<file path="config.mk">
export PLATFORM = asap7
export DESIGN_NAME = fp_add_pipe
export DESIGN_NICKNAME = d
export VERILOG_FILES = /design/src/rtl/fp_add_pipe.sv
export SDC_FILE = /design/constraint.sdc
export NUM_CORES = 1
export LEC_CHECK = 0
export BUFFER_PORTS_ARGS = -buffer_cell BUFx2_ASAP7_75t_R
export CAP_MARGIN = 20
export CORE_AREA = 1 1 22.4 28
export CORNER = WC
export CTS_BUF_LIST = BUFx4_ASAP7_75t_R
export DETAILED_ROUTE_END_ITERATION = 7
export DIE_AREA = 0 0 23.4 29
export GPL_ROUTABILITY_DRIVEN = 1
export GPL_TIMING_DRIVEN = 0
export PLACE_DENSITY = 0.95
export SLEW_MARGIN = 20
export SYNTH_ARGS = -nofsm -noshare
export SYNTH_HDL_FRONTEND = slang
export SYNTH_SLANG_ARGS = --single-unit
</file>
<file path="constraint.sdc">
# times in ps, capacitances in fF
create_clock -name clk -period 1390 [get_ports clk]
set_input_delay 208.5 -clock clk [delete_from_list [all_inputs] [get_ports clk]]
set_output_delay 208.5 -clock clk [all_outputs]
set_load 10 [all_outputs]
</file>
<file path="src/rtl/fp_add_pipe.sv">
// fp_add_pipe: pipelined IEEE-754 adder/subtractor with valid/ready handshake
module fp_add_pipe #(
  parameter int EXP_W = 8,
  parameter int MAN_W = 23,
  parameter int TAG_W = 4,
  localparam int FP_W = 1 + EXP_W + MAN_W
) (
  input  logic             clk,
  input  logic             rst,
  input  logic             in_valid,
  output logic             in_ready,
  input  logic [FP_W-1:0]  in_a,
  input  logic [FP_W-1:0]  in_b,
  input  logic             in_sub,
  input  logic [2:0]       in_rmode,
  input  logic [TAG_W-1:0] in_tag,
  output logic             out_valid,
  input  logic             out_ready,
  output logic [FP_W-1:0]  out_result,
  output logic [TAG_W-1:0] out_tag,
  output logic [4:0]       out_flags
);
  localparam int M = MAN_W + 4;
  localparam int SW = $clog2(M + 1);
  localparam int EW = EXP_W + 1;
  localparam logic [FP_W-1:0] QNAN = {1'b0, {EXP_W{1'b1}}, 1'b1, {(MAN_W-1){1'b0}}};

  typedef struct packed {
    logic             spec;
    logic             inv;
    logic [FP_W-1:0]  sres;
    logic             sign;
    logic             sub;
    logic [2:0]       rm;
    logic [TAG_W-1:0] tag;
  } side_t;

  logic             r0_valid, r1_valid, r2_valid, r3_valid, r4_valid;
  logic [FP_W-1:0]  r0_a, r0_b;
  logic             r0_sub;
  logic [2:0]       r0_rm;
  logic [TAG_W-1:0] r0_tag;
  side_t            r1_sd, r2_sd, r3_sd;
  logic [EXP_W-1:0] r1_exp, r2_exp;
  logic [M-1:0]     r1_ma, r1_mb, r3_man;
  logic [M:0]       r2_sum;
  logic [EW-1:0]    r3_exp;
  logic [FP_W-1:0]  r4_res;
  logic [TAG_W-1:0] r4_tag;
  logic [4:0]       r4_flags;

  logic w_adv;
  assign w_adv = !r4_valid || out_ready;
  assign in_ready = w_adv;
  assign out_valid = r4_valid;
  assign out_result = r4_res;
  assign out_tag = r4_tag;
  assign out_flags = r4_flags;

  logic             w_a_sgn, w_b_sgn, w_a_nan, w_b_nan, w_a_inf, w_b_inf, w_a_snan, w_b_snan;
  logic             w_swap, w_nan, w_ii;
  logic [EXP_W-1:0] w_a_exp, w_b_exp, w_big_exp, w_sml_exp, w_big_eff, w_sml_eff, w_diff;
  logic [MAN_W-1:0] w_a_frc, w_b_frc;
  logic [FP_W-1:0]  w_big, w_sml;
  logic [SW-1:0]    w_sh;
  logic [M-1:0]     w_ma, w_mb, w_sml_m;
  logic [2*M-1:0]   w_ext;
  side_t            w_sd1;

  assign w_a_sgn = r0_a[FP_W-1];
  assign w_b_sgn = r0_b[FP_W-1] ^ r0_sub;
  assign w_a_exp = r0_a[FP_W-2:MAN_W];
  assign w_b_exp = r0_b[FP_W-2:MAN_W];
  assign w_a_frc = r0_a[MAN_W-1:0];
  assign w_b_frc = r0_b[MAN_W-1:0];
  assign w_a_nan = (&w_a_exp) & (|w_a_frc);
  assign w_b_nan = (&w_b_exp) & (|w_b_frc);
  assign w_a_inf = (&w_a_exp) & ~(|w_a_frc);
  assign w_b_inf = (&w_b_exp) & ~(|w_b_frc);
  assign w_a_snan = w_a_nan & ~w_a_frc[MAN_W-1];
  assign w_b_snan = w_b_nan & ~w_b_frc[MAN_W-1];
  assign w_nan = w_a_nan | w_b_nan;
  assign w_ii = w_a_inf & w_b_inf & (w_a_sgn ^ w_b_sgn);
  // magnitude order of the raw exp|fraction fields matches numeric order
  assign w_swap = r0_b[FP_W-2:0] > r0_a[FP_W-2:0];
  assign w_big = w_swap ? {w_b_sgn, r0_b[FP_W-2:0]} : {w_a_sgn, r0_a[FP_W-2:0]};
  assign w_sml = w_swap ? {w_a_sgn, r0_a[FP_W-2:0]} : {w_b_sgn, r0_b[FP_W-2:0]};
  assign w_big_exp = w_big[FP_W-2:MAN_W];
  assign w_sml_exp = w_sml[FP_W-2:MAN_W];
  assign w_big_eff = (w_big_exp == '0) ? EXP_W'(1) : w_big_exp;
  assign w_sml_eff = (w_sml_exp == '0) ? EXP_W'(1) : w_sml_exp;
  assign w_diff = w_big_eff - w_sml_eff;
  assign w_sh = (32'(w_diff) > MAN_W + 3) ? SW'(MAN_W + 3) : SW'(w_diff);
  assign w_ma = {|w_big_exp, w_big[MAN_W-1:0], 3'b000};
  assign w_sml_m = {|w_sml_exp, w_sml[MAN_W-1:0], 3'b000};
  assign w_ext = {w_sml_m, {M{1'b0}}} >> w_sh;
  assign w_mb = w_ext[2*M-1:M] | {{(M-1){1'b0}}, |w_ext[M-1:0]};
  assign w_sd1 = '{
    spec: w_nan | w_a_inf | w_b_inf,
    inv:  w_a_snan | w_b_snan | w_ii,
    sres: (w_nan | w_ii) ? QNAN : w_a_inf ? {w_a_sgn, r0_a[FP_W-2:0]} : {w_b_sgn, r0_b[FP_W-2:0]},
    sign: w_big[FP_W-1],
    sub:  w_a_sgn ^ w_b_sgn,
    rm:   r0_rm,
    tag:  r0_tag
  };

  logic [M:0] w_sum;
  assign w_sum = r1_sd.sub ? {1'b0, r1_ma} - {1'b0, r1_mb} : {1'b0, r1_ma} + {1'b0, r1_mb};

  logic [SW-1:0]    w_lz, w_nsh;
  logic [EXP_W-1:0] w_em1;
  logic [M-1:0]     w_nman;
  logic [EW-1:0]    w_nexp;
  always_comb begin
    w_lz = SW'(M);
    for (int i = 0; i < M; i++) if (r2_sum[i]) w_lz = SW'(M - 1 - i);
  end
  assign w_em1 = r2_exp - EXP_W'(1);
  assign w_nsh = (32'(w_lz) < 32'(w_em1)) ? w_lz : SW'(w_em1);
  assign w_nman = r2_sum[M] ? {r2_sum[M:2], r2_sum[1] | r2_sum[0]} : r2_sum[M-1:0] << w_nsh;
  assign w_nexp = r2_sum[M] ? {1'b0, r2_exp} + EW'(1) : {1'b0, r2_exp} - EW'(w_nsh);

  logic             w_g, w_r, w_s, w_grs, w_sg, w_inc, w_ovf, w_inx, w_inf, w_zero, w_zsg;
  logic [2:0]       w_rm;
  logic [MAN_W+1:0] w_rnd;
  logic [EW-1:0]    w_rexp;
  logic [FP_W-1:0]  w_ores, w_res;
  logic [4:0]       w_flg;
  assign w_g = r3_man[2];
  assign w_r = r3_man[1];
  assign w_s = r3_man[0];
  assign w_grs = w_g | w_r | w_s;
  assign w_rm = r3_sd.rm;
  assign w_sg = r3_sd.sign;
  assign w_inc = (w_rm == 3'd1) ? 1'b0 :
                 (w_rm == 3'd2) ? w_grs & w_sg :
                 (w_rm == 3'd3) ? w_grs & ~w_sg :
                 (w_rm == 3'd4) ? w_g : w_g & (w_r | w_s | r3_man[3]);
  assign w_rnd = {1'b0, r3_man[M-1:3]} + (MAN_W+2)'(w_inc);
  // a tiny value that rounds up into the hidden bit becomes the smallest normal
  assign w_rexp = w_rnd[MAN_W+1] ? r3_exp + EW'(1) : w_rnd[MAN_W] ? r3_exp : '0;
  assign w_ovf = w_rexp >= EW'({EXP_W{1'b1}});
  assign w_inx = w_grs | w_ovf;
  assign w_inf = (w_rm == 3'd0) | (w_rm == 3'd4) | ((w_rm == 3'd3) & ~w_sg) | ((w_rm == 3'd2) & w_sg);
  assign w_ores = w_inf ? {w_sg, {EXP_W{1'b1}}, {MAN_W{1'b0}}} : {w_sg, {(EXP_W-1){1'b1}}, 1'b0, {MAN_W{1'b1}}};
  assign w_zero = ~|r3_man;
  assign w_zsg = (w_zero & r3_sd.sub) ? (w_rm == 3'd2) : w_sg;
  assign w_res = r3_sd.spec ? r3_sd.sres : w_ovf ? w_ores : {w_zsg, w_rexp[EXP_W-1:0], w_rnd[MAN_W-1:0]};
  assign w_flg = r3_sd.spec ? {r3_sd.inv, 4'b0000} : {1'b0, w_ovf, ~r3_man[M-1] & w_inx, w_inx, w_zero};

  always_ff @(posedge clk) begin
    if (rst) begin
      r0_valid <= 1'b0;
      r1_valid <= 1'b0;
      r2_valid <= 1'b0;
      r3_valid <= 1'b0;
      r4_valid <= 1'b0;
      r4_res <= '0;
      r4_tag <= '0;
      r4_flags <= '0;
    end else if (w_adv) begin
      r0_valid <= in_valid;
      r0_a <= in_a;
      r0_b <= in_b;
      r0_sub <= in_sub;
      r0_rm <= (in_rmode > 3'd4) ? 3'd0 : in_rmode;
      r0_tag <= in_tag;
      r1_valid <= r0_valid;
      r1_sd <= w_sd1;
      r1_exp <= w_big_eff;
      r1_ma <= w_ma;
      r1_mb <= w_mb;
      r2_valid <= r1_valid;
      r2_sd <= r1_sd;
      r2_exp <= r1_exp;
      r2_sum <= w_sum;
      r3_valid <= r2_valid;
      r3_sd <= r2_sd;
      r3_exp <= w_nexp;
      r3_man <= w_nman;
      r4_valid <= r3_valid;
      r4_res <= w_res;
      r4_tag <= r3_sd.tag;
      r4_flags <= w_flg;
    end
  end
endmodule
</file>
==> results of run 1 <==
-- how the worst max path moves through the flow --
stage	start	to	cells past startpoint
after detailed placement	r0_b[6]	r1_mb[0]	22
final	r0_b[6]	r1_mb[1]	22
after global routing	r0_b[20]	r1_mb[0]	22
after global placement	r0_b[6]	r1_mb[1]	22
after CTS	r0_b[6]	r1_mb[0]	22
after floorplan	r0_b[6]	r1_mb[0]	22
-- cells in the final DEF, fill, tap and decap left out, types with 39 or more instances in the layout --
| cell | netlist | layout |
|---|---|---|
| INVx1_ASAP7_75t_R | 238 | 238 |
| AOI21x1_ASAP7_75t_R | 154 | 154 |
| OAI21x1_ASAP7_75t_R | 54 | 54 |
| XNOR2x2_ASAP7_75t_R | 69 | 69 |
| OAI22x1_ASAP7_75t_R | 45 | 45 |
| BUFx4_ASAP7_75t_R | 0 | 85 |
| AO21x1_ASAP7_75t_R | 341 | 341 |
| NAND2x1_ASAP7_75t_R | 154 | 154 |
| BUFx2_ASAP7_75t_R | 257 | 374 |
| AND4x1_ASAP7_75t_R | 39 | 39 |
| OA211x2_ASAP7_75t_R | 139 | 139 |
| OA21x2_ASAP7_75t_R | 163 | 163 |
| DFFHQNx1_ASAP7_75t_R | 378 | 378 |
| AND2x2_ASAP7_75t_R | 114 | 114 |
| MAJx2_ASAP7_75t_R | 47 | 47 |
| OR3x1_ASAP7_75t_R | 114 | 114 |
| AND3x1_ASAP7_75t_R | 239 | 239 |
| NOR2x1_ASAP7_75t_R | 56 | 56 |
| OR2x2_ASAP7_75t_R | 55 | 55 |
-- cell families (layout without fill, tap and decap cells) --
| family | count (synthesis) | after routing | share of synthesized area, % |
|---|---|---|---|
| buffers and inverters | 510 | 739 | 8.42 |
| AND/OR/NAND/NOR | 838 | 838 | 21.0 |
| AO/OA/AOI/OAI | 1072 | 1072 | 33.5 |
| adder cells (fa/ha/maj) | 52 | 52 | 1.98 |
| XOR/XNOR | 106 | 106 | 4.69 |
| flip-flops | 378 | 378 | 30.4 |
-- area by class of cell --
cell class	instances	area (µm²)
clock buffer	85	8.68
sequential	378	110
clock inverter	27	1.85
multi-input combinational	2068	222
fill	2477	182
timing repair buffer	117	8.53
buffer	272	20.1
inverter	238	10.4
tap	198	5.77
-- power breakdown --
group,internal (µW),switching [µW]
combinational,397,413
sequential,349,66.2
clock,90.1,98.4
total,835,578
-- per-stage QoR --
stage | util [%] | instance area, µm² | total power [µW] | hold WS, ps
3_3_place_gp | 66.2 | 377 | 1200 | 76.6
6_report | 68.0 | 388 | 1420 | 76.5
4_1_cts | 68.0 | 388 | 1400 | 75.7
5_1_grt | 68.0 | 388 | 1450 | 63.3
3_5_place_dp | 66.2 | 377 | 1220 | 77.4
2_1_floorplan | - | 363 | 1100 | 72.9
-- routing by layer --
metal  track usage [%]  wire length (µm)
M2                32.7              2690
M3                38.0              5140
M4                4.31              1440
M5                8.29               762
M6              0.0270                 8
M7               0.207                13
-- worst register-to-register path: cells and delay by family, from the launching register on --
| family | cells | stage delay [ps] |
|---|---|---|
| AO/OA/AOI/OAI | 12 | 638 |
| XOR/XNOR | 1 | 61 |
| buffers and inverters | 4 | 231 |
| flip-flops | 1 | 119 |
| AND/OR/NAND/NOR | 5 | 292 |
-- state kept, by name, summed over array words and instances, names as in the netlist, 3 cells and up --
signal	flops
out_flags	5
out_result	32
out_tag	4
r0_a	32
r0_b	32
r0_rm	3
r0_tag	4
r1_exp	8
r1_ma	24
r1_mb	27
r1_sd	43
r2_exp	8
r2_sd	43
r2_sum	28
r3_exp	9
r3_man	27
r3_sd	39
w_rm	3
==> run summary, run 1 <==
Setup slack of the worst register-to-register path: 17 ps
Ordered cell list for the critical path: XOR2x2, AO221x1, AO21x1, AO211x2, OA211x2, OA21x2, BUFx3, OR5x1, AO221x1, OA211x2, BUFx4f, OA211x2, AOI211x1, NAND2x1, NAND3x1, BUFx2, BUFx2, AND4x1, AO21x1, NAND2x1, OA211x2, AOI21x1
Cell Pwr Density: 3660 mW/mm²
Share of post-route cells with drive strength above 1: 37.0%
Max IR drop VDD: 0.00187 V
Cell count of the worst hold path: 2
Total congestion overflow after global routing: 0
Category of cells accounting for the largest share of critical-path delay: compound AO/OA/AOI/OAI gates
Layout Skew: 16.6 ps
Netlist cell types: 44
Worst-case setup margin in the final layout: 16.9 ps
Initial DRC count: 838
Critical Path Most Common Cell: OA211x2_ASAP7_75t_R
Post-DRT Antenna Nets: 0
Net count of the mapped netlist: 3037
Remaining DRCs: 0
Proportion of synthesized flip-flops having asynchronous set or reset: 0%
Critical-path maximum fanout: 10
Final setup violation count: 0
Worst-Skew Late Latency: 162 ps
Clock buffer count from CTS: 66
Ranking of synthesized cells by instance count: DFFHQNx1_ASAP7_75t_R, AO21x1_ASAP7_75t_R, BUFx2_ASAP7_75t_R
Result of the run: complete, no violations
Final number of hold-violating endpoints: 0
Netlist area before placement: 363 µm²
P&R area growth vs syn: 6.84%
Most used DFF post-synth: DFFHQNx1_ASAP7_75t_R
Max-cap violations: 0
Reg2reg end: r1_mb[1]
Num rows: 99
Number of H-tree branching levels: 3
Cell depth of the worst flop-to-flop path: 22
RSZ-0062 raised after global routing: false
Routability cong.: 0.673
Total wire length: 10.1 mm
Detailed placement HPWL: 7.96 mm
Most area-consuming cells after synthesis: DFFHQNx1_ASAP7_75t_R, AO21x1_ASAP7_75t_R, AND3x1_ASAP7_75t_R
Count of pins on the block boundary: 119
Slew of the pin with the lowest slew margin: 162 ps
Number of buffers added on ports: 117
Period minus WS final: 1373 ps
Critical Setup Path Class: reg2reg
Number of storage elements in the synthesis netlist: 378
Fin Setup TNS: 0 ps
Clock tree from TritonCTS: built
Die X-Extent: 23.4 µm
Clk root buf: BUFx4_ASAP7_75t_R
Post-route non-filler standard cell count: 3383
Launching element type of the critical path: flop
Crit path required time: 1518 ps
Average via count per standard cell: 9.07
Max-slew violation count: 0
Cell type with the highest aggregate area in the netlist: DFFHQNx1_ASAP7_75t_R
FMAX: 728 MHz
Place WS: 65.7 ps
Number of detailed-route iterations in the first pass: 6
Deepest clock path buffer count: 3
Crit Reg-Reg Startpoint: r0_b[6]
Via count of the first global-routing pass: 27200
Vertical die dimension: 29 µm
Worst path bufs/invs: 4
Global-route usage over all layers: 17.2%
Maximum number of pins on one net before global-route repair: 12
Arrival time at the worst endpoint: 1501 ps
Quantity of hold-fixing buffers added after cts: 0
CP max stage delay: 119 ps
Number of setup buffers added after CTS: 0
TritonCTS sink count: 378
Area share of the largest cell type after synthesis: 30.4%
Hold path startpoint: in_b[10]
Most repeated cell in the gate-level netlist after synthesis: DFFHQNx1_ASAP7_75t_R
Mean instance size in the synthesized netlist: 0.123 µm²
Tcrit/Tclk final: 98.8%
Starting utilization of the core area: 63.6%
CTS clk-pin slew, worst paths: 29 ps
Area enclosed by the die boundary: 679 µm²
Mapped Cells: 2956
Net count, final: 3222
Wire length of the first global-routing pass: 14.8 mm
Average routed wire per standard cell: 2.97 µm
Post-cts gate resize count: 0
Synthesis Warnings: 1
Type of the worst min-delay path: in2reg
End of the worst hold path: r0_b[10]
Antenna diode count: 0
Cell Count Post-Placement: 3271
Max-Slew Margin vs Limit: 49.3%
Crit-path slowest cell: DFFHQNx1_ASAP7_75t_R
Endpoint kind of the worst setup timing path: flop
Seq/Total Area, Yosys: 30.4%
Vias after detailed routing: 30700
Leakage power total: 4.34 µW
Core Box Area: 570 µm²
(Power assumes the default switching activity.)
==> inputs of run 2 (changes only) <==
--- a/config.mk
+++ b/config.mk
@@ -15,6 +15,7 @@
 export GPL_ROUTABILITY_DRIVEN = 1
 export GPL_TIMING_DRIVEN = 0
 export PLACE_DENSITY = 0.95
+export RECOVER_POWER = 100
 export SLEW_MARGIN = 20
 export SYNTH_ARGS = -nofsm -noshare
 export SYNTH_HDL_FRONTEND = slang
==> constraint.sdc (replaced) <==
# times in ps, capacitances in fF
create_clock -name clk -period 1390 [get_ports clk]
set_input_delay 139 -clock clk [delete_from_list [all_inputs] [get_ports clk]]
set_output_delay 139 -clock clk [all_outputs]
set_load 10 [all_outputs]
==> run 2 against run 1 <==
Effect of this change:
- via count down 0.65%
- critical path depth unchanged
- non-clock buffer count up 7
- first-iteration DRC count down 4.4%
- clock-buffer cell count unchanged
- final cell count up 0.21%
- clock skew down 0.11 ps
- register-to-register slack about the same
- hold slack worse by 60 ps
- core utilization about the same
- global-route usage unchanged
==> run summary, run 2 (synthesis results as in run 1) <==
Result of the run: complete, no violations
Critical Setup Path Class: reg2reg
Die X-Extent: 23.4 µm
Arrival time at the worst endpoint: 1499 ps
Final setup violation count: 0
Crit path launch: r0_b[6]
Deepest clock path buffer count: 3
Final number of hold-violating endpoints: 0
Max-cap violations: 0
Clock group share of total power: 13.3%
P&R area growth vs syn: 6.92%
Endpoint kind of the worst setup timing path: flop
Net count, final: 3229
Critical-path maximum fanout: 10
Via count of the first global-routing pass: 27200
FMAX: 728 MHz
Share of post-route cells with drive strength above 1: 37.2%
Area enclosed by the die boundary: 679 µm²
Design internal power: 835 µW
Relative contribution of combinational cells to total power: 57.3%
Setup slack of the worst register-to-register path: 17 ps
RSZ-0062 raised after global routing: false
Crit path required time: 1516 ps
Max-slew violation count: 0
Top flop regs: r1_sd: 43 flops, r2_sd: 43 flops, r3_sd: 39 flops
Total wire length: 10.1 mm
Capture point of the critical path: r1_mb[1]
Period minus WS final: 1373 ps
Number of setup buffers added after CTS: 0
Core Box Area: 570 µm²
Final Core Density: 68.0%
Layout Skew: 16.5 ps
Type of the worst min-delay path: in2reg
Commonest cells after routing, fill and taps aside: BUFx2_ASAP7_75t_R, DFFHQNx1_ASAP7_75t_R, AO21x1_ASAP7_75t_R, AND3x1_ASAP7_75t_R, INVx1_ASAP7_75t_R
Remaining DRCs: 0
Switching power share of the total: 40.7%
Max IR drop VDD: 0.00186 V
Leakage power total: 4.35 µW
Wire length of the first global-routing pass: 14.8 mm
Cell depth of the worst flop-to-flop path: 22
Clock tree from TritonCTS: built
Antenna diode count: 0
CTS clk-pin slew, worst paths: 28 ps
Average routed wire per standard cell: 2.97 µm
Tcrit/Tclk final: 98.8%
Num rows: 99
Launching element type of the critical path: flop
Number of buffers added on ports: 117
Clk root buf: BUFx4_ASAP7_75t_R
Clock buffer count from CTS: 66
Detailed placement HPWL: 7.96 mm
Vertical die dimension: 29 µm
Global-route usage over all layers: 17.2%
Portion of total power attributed to sequential cells: 29.4%
Worst-Skew Late Latency: 161 ps
Fill cell total of the finished layout: 2469
Average via count per standard cell: 8.99
Count of pins on the block boundary: 119
Most frequent standard cell in the layout excluding fill and tap cells: BUFx2_ASAP7_75t_R
Slew of the pin with the lowest slew margin: 161 ps
Vias after detailed routing: 30500
Crit Reg-Reg Startpoint: r0_b[6]
Total net switching power: 577 µW
Starting utilization of the core area: 63.6%
Cell Pwr Density: 3650 mW/mm²
Routability cong.: 0.673
TritonCTS sink count: 378
Post-DRT Antenna Nets: 0
Final design instance area without fill: 388 µm²
Total congestion overflow after global routing: 0
Reg2reg end: r1_mb[1]
Post-cts gate resize count: 0
Post-detailed-placement cell area: 377 µm²
Number of detailed-route iterations in the first pass: 4
Max-Slew Margin vs Limit: 49.5%
Number of H-tree branching levels: 3
Initial DRC count: 801
Maximum number of pins on one net before global-route repair: 12
Fin Setup TNS: 0 ps
-- run 2: worst min-delay path by stage --
stage	slack [ps]	from	endpoint	cells past startpoint
after floorplan	73	r0_rm[2]	r0_rm[2]	1
after global placement	77	r2_sd[0]	r2_sd[0]	1
after detailed placement	77	r1_sd[18]	r1_sd[18]	1
after CTS	6	in_b[10]	r0_b[10]	2
after global routing	3	in_rmode[0]	r0_rm[2]	3
final	17	in_rmode[0]	r0_rm[2]	3
-- run 2: critical path, cell delays in order, from the launching register on --
cell	delay (ps)
DFFHQNx1_ASAP7_75t_R	120
XOR2x2_ASAP7_75t_R	61
AO221x1_ASAP7_75t_R	47
AO21x1_ASAP7_75t_R	49
AO211x2_ASAP7_75t_R	40
OA211x2_ASAP7_75t_R	52
OA21x2_ASAP7_75t_R	39
BUFx3_ASAP7_75t_R	37
OR5x1_ASAP7_75t_R	73
AO221x1_ASAP7_75t_R	77
OA211x2_ASAP7_75t_R	74
BUFx4f_ASAP7_75t_R	38
OA211x2_ASAP7_75t_R	59
AOI211x1_ASAP7_75t_R	82
NAND2x1_ASAP7_75t_R	60
NAND3x1_ASAP7_75t_R	81
BUFx2_ASAP7_75t_R	81
BUFx2_ASAP7_75t_R	70
AND4x1_ASAP7_75t_R	57
AO21x1_ASAP7_75t_R	35
NAND2x1_ASAP7_75t_R	17
OA211x2_ASAP7_75t_R	58
AOI21x1_ASAP7_75t_R	22
-- run 2: power by group through the flow --
stage          registers (µW)  clock network [µW]  logic [µW]
4_1_cts                   414                 185         796
5_1_grt                   418                 196         830
3_5_place_dp              423                   0         793
6_report                  416                 188         811
3_3_place_gp              420                   0         778
2_1_floorplan             408                   0         691
-- run 2: layout make-up --
| class | instances | area [µm²] | share of cell area [%] |
|---|---|---|---|
| Timing Repair Buffer | 124 | 9.04 | 2.33 |
| Sequential cell | 378 | 110 | 28.4 |
| Inverter | 238 | 10.4 | 2.68 |
| Clock inverter | 27 | 1.85 | 0.477 |
| Buffer | 272 | 20.1 | 5.17 |
| Multi-Input combinational cell | 2068 | 222 | 57.2 |
| Clock buffer | 85 | 8.68 | 2.24 |
| Tap cell | 198 | 5.77 | 1.49 |
-- run 2: through the flow --
stage | hold slack (ps) | total power [µW] | worst slack [ps] | instances
final | 17.0 | 1420 | 17.3 | 3390
after global routing | 3.34 | 1440 | 10.7 | 3390
after CTS | 6.15 | 1400 | 52.8 | 3383
after detailed placement | 77.4 | 1220 | 65.7 | 3271
after global placement | 76.6 | 1200 | 89.5 | 3271
after floorplan | 72.9 | 1100 | 221 | 2956
-- run 2: routing by layer --
layer / share of wire, % / wire length [µm] / track usage (%)
M4: 14 / 1430 / 4.31
M6: 0.069 / 7 / 0.0270
M7: 0.13 / 13 / 0.207
M3: 51 / 5170 / 38.0
M2: 27 / 2700 / 32.7
M5: 7.5 / 758 / 8.29
-- run 2: timing repair --
action,in CTS,in global routing
setup endpoints to repair,0,0
endpoints found under the hold margin,0,7
hold buffers,0,7
==> inputs of run 3 (changes only) <==
--- a/config.mk
+++ b/config.mk
@@ -5,13 +5,14 @@
 export SDC_FILE = /design/constraint.sdc
 export NUM_CORES = 1
 export LEC_CHECK = 0
+export ABC_AREA = 1
 export BUFFER_PORTS_ARGS = -buffer_cell BUFx2_ASAP7_75t_R
 export CAP_MARGIN = 20
-export CORE_AREA = 1 1 22.4 28
+export CORE_AREA = 1 1 22.8 28.4
 export CORNER = WC
 export CTS_BUF_LIST = BUFx4_ASAP7_75t_R
 export DETAILED_ROUTE_END_ITERATION = 7
-export DIE_AREA = 0 0 23.4 29
+export DIE_AREA = 0 0 23.8 29.4
 export GPL_ROUTABILITY_DRIVEN = 1
 export GPL_TIMING_DRIVEN = 0
 export PLACE_DENSITY = 0.95
==> run 3 against run 2 <==
Effect of this change:
- largest cell class unchanged
- maximum frequency increased by 5.8%
- first-iteration DRC count decreased by 27%
- critical endpoint is now r1_mb[0]
- synthesized cell count rose by 7.6%
- critical path depth grew 8
==> run summary, run 3 <==
Worst path bufs/invs: 5
Post-route total power: 1470 µW
Number of H-tree branching levels: 3
Reg2reg end: r1_mb[0]
CTS clk-pin slew, worst paths: 30 ps
Netlist cell types: 44
Clock tree from TritonCTS: built
Total congestion overflow after global routing: 0
Deepest clock path buffer count: 3
Count of pins on the block boundary: 119
Remaining DRCs: 0
Critical Setup Path Class: reg2reg
Vias after detailed routing: 29000
Critical Path Stages: 30
Max-Slew Margin vs Limit: 50.7%
RSZ-0062 raised after global routing: false
Fin Setup TNS: 0 ps
Most repeated cell in the gate-level netlist after synthesis: AO21x1_ASAP7_75t_R
Proportion of synthesized flip-flops having asynchronous set or reset: 0%
Category of cells accounting for the largest share of critical-path delay: simple AND/OR/NAND/NOR gates
Mapped Cells: 3180
Average via count per standard cell: 8.01
Routability cong.: 0.682
Endpoint kind of the worst setup timing path: flop
Crit Reg-Reg Startpoint: r0_a[28]
Most used DFF post-synth: DFFHQNx1_ASAP7_75t_R
Net count of the mapped netlist: 3261
Netlist area before placement: 374 µm²
M3 Wirelength: 4.81 mm
Via count of the first global-routing pass: 25800
Critical-path maximum fanout: 10
Die X-Extent: 23.8 µm
Multi-input gate area: 229 µm²
M4 routed WL: 1.07 mm
Maximum number of pins on one net before global-route repair: 12
Crit path launch: r0_a[28]
Cell Count Post-Placement: 3500
Synthesis Warnings: 1
Slew of the pin with the lowest slew margin: 158 ps
Total wire length: 9.07 mm
Starting utilization of the core area: 63.1%
Num rows: 101
Number of detailed-route iterations in the first pass: 4
Fill cell total of the finished layout: 2653
Tcrit/Tclk final: 93.3%
Launching element type of the critical path: flop
Setup slack of the worst register-to-register path: 93 ps
Type of the worst min-delay path: in2reg
Leakage power total: 4.36 µW
Crit-path slowest cell: DFFHQNx1_ASAP7_75t_R
Detailed placement HPWL: 7.10 mm
Clk root buf: BUFx4_ASAP7_75t_R
Capture point of the critical path: r1_mb[0]
Final number of hold-violating endpoints: 0
Wire length of the first global-routing pass: 13.7 mm
Worst-Skew Late Latency: 159 ps
FMAX: 771 MHz
Area share of the largest cell type after synthesis: 29.4%
P&R area growth vs syn: 6.85%
Cell type with the highest aggregate area in the netlist: DFFHQNx1_ASAP7_75t_R
Global-route usage over all layers: 15.4%
Period minus WS final: 1297 ps
Commonest cells after routing, fill and taps aside: AO21x1_ASAP7_75t_R, NOR2x1_ASAP7_75t_R, INVx1_ASAP7_75t_R, DFFHQNx1_ASAP7_75t_R, BUFx2_ASAP7_75t_R
Max IR drop VDD: 0.00251 V
Clock buffer count from CTS: 66
Share of post-route cells with drive strength above 1: 23.4%
Max-cap violations: 0
DRT M2 WL: 2.73 mm
Seq/Total Area, Yosys: 29.4%
Most frequent standard cell in the layout excluding fill and tap cells: AO21x1_ASAP7_75t_R
Layout Skew: 19.0 ps
Number of buffers added on ports: 118
Mean instance size in the synthesized netlist: 0.118 µm²
Average routed wire per standard cell: 2.51 µm
Area enclosed by the die boundary: 700 µm²
Ranking of synthesized cells by instance count: AO21x1_ASAP7_75t_R, NOR2x1_ASAP7_75t_R, INVx1_ASAP7_75t_R
Number of storage elements in the synthesis netlist: 378
Most area-consuming cells after synthesis: DFFHQNx1_ASAP7_75t_R, AO21x1_ASAP7_75t_R, NOR2x1_ASAP7_75t_R
Max-slew violation count: 0
Post-DRT Antenna Nets: 0
Top flop regs: r1_sd: 43 flops, r2_sd: 43 flops, r3_sd: 39 flops
Net count, final: 3449
Final Core Density: 67.4%
Cell Pwr Density: 3680 mW/mm²
Core Box Area: 593 µm²
Crit path required time: 1520 ps
TritonCTS sink count: 378
Sequential Area: 110 µm²
Initial DRC count: 585
Arrival time at the worst endpoint: 1427 ps
Post-route non-filler standard cell count: 3616
Cell depth of the worst flop-to-flop path: 30
Vertical die dimension: 29.4 µm
Antenna diode count: 0
Final setup violation count: 0
Cell count of the worst hold path: 2
Result of the run: complete, no violations
CP max stage delay: 117 ps
==> run 3: changes by cell type in the layout (fill, tap and decap cells not counted), sizes merged, moves of 44 or more <==
cell   before  now
AO21      341  420
AND3      239   66
INV       265  409
NAND3       5   49
OR2        55    9
NOR2       56  400
OA21      163   96
BUF       481  437
OR3       114   31
OA211     139    6
OAI21      54  281
NAND2     154  246
==> run 3: area by class of cell <==
type,count,area share [%]
Multi-Input combinational cell,2190,57.3
Sequential cell,378,27.6
Buffer,223,4.46
Inverter,389,4.29
Clock buffer,94,2.40
Timing Repair Buffer,120,2.19
Tap cell,202,1.47
Clock inverter,20,0.368
==> run 3: kinds of logic after synthesis <==
logic type / count (synthesis) / share of synthesized area, %
compound gates: 1129 / 32.4
simple gates: 933 / 23.4
buf+inv: 612 / 9.35
flops: 378 / 29.4
xor+xnor: 108 / 4.64
fa+ha+maj: 20 / 0.798
==> run 3: worst min path at each step <==
stage,from,to
6_report,in_a[9],r0_a[9]
2_1_floorplan,r2_sd[33],r3_sd[33]
4_1_cts,in_a[25],r0_a[25]
5_1_grt,in_b[26],r0_b[26]
3_5_place_dp,r1_sd[5],r2_sd[5]
3_3_place_gp,r1_sd[5],r2_sd[5]
==> run 3: report_power, final <==
group / leakage (µW) / switching (µW) / internal (µW)
clock: 0.177 / 96.3 / 98.1
sequential: 1.12 / 57.7 / 348
combinational: 3.07 / 515 / 350
total: 4.36 / 669 / 796
==> run 3: per-stage QoR <==
step | instance area (µm²) | setup slack [ps] | hold slack [ps]
after global routing | 400 | 38.5 | 0.309
after global placement | 389 | 158 | 75.0
after floorplan | 374 | 276 | 73.9
final | 400 | 92.7 | 10.0
after detailed placement | 389 | 141 | 76.2
after CTS | 400 | 132 | 6.64
==> run 3: layer usage <==
layer	part of all wire (%)	track usage [%]	up-vias
M1	-	-	10900
M2	30	31.8	15300
M3	53	34.2	2428
M4	12	2.88	330
M5	4.8	5.12	12
M6	0.022	0.00891	8
M7	0.21	0.294	-
==> run 3: what timing repair did <==
action	4_1_cts	5_1_grt
setup buffers	0	0
hold buffers	0	2
resized for setup	0	0
hold endpoints to repair	0	2
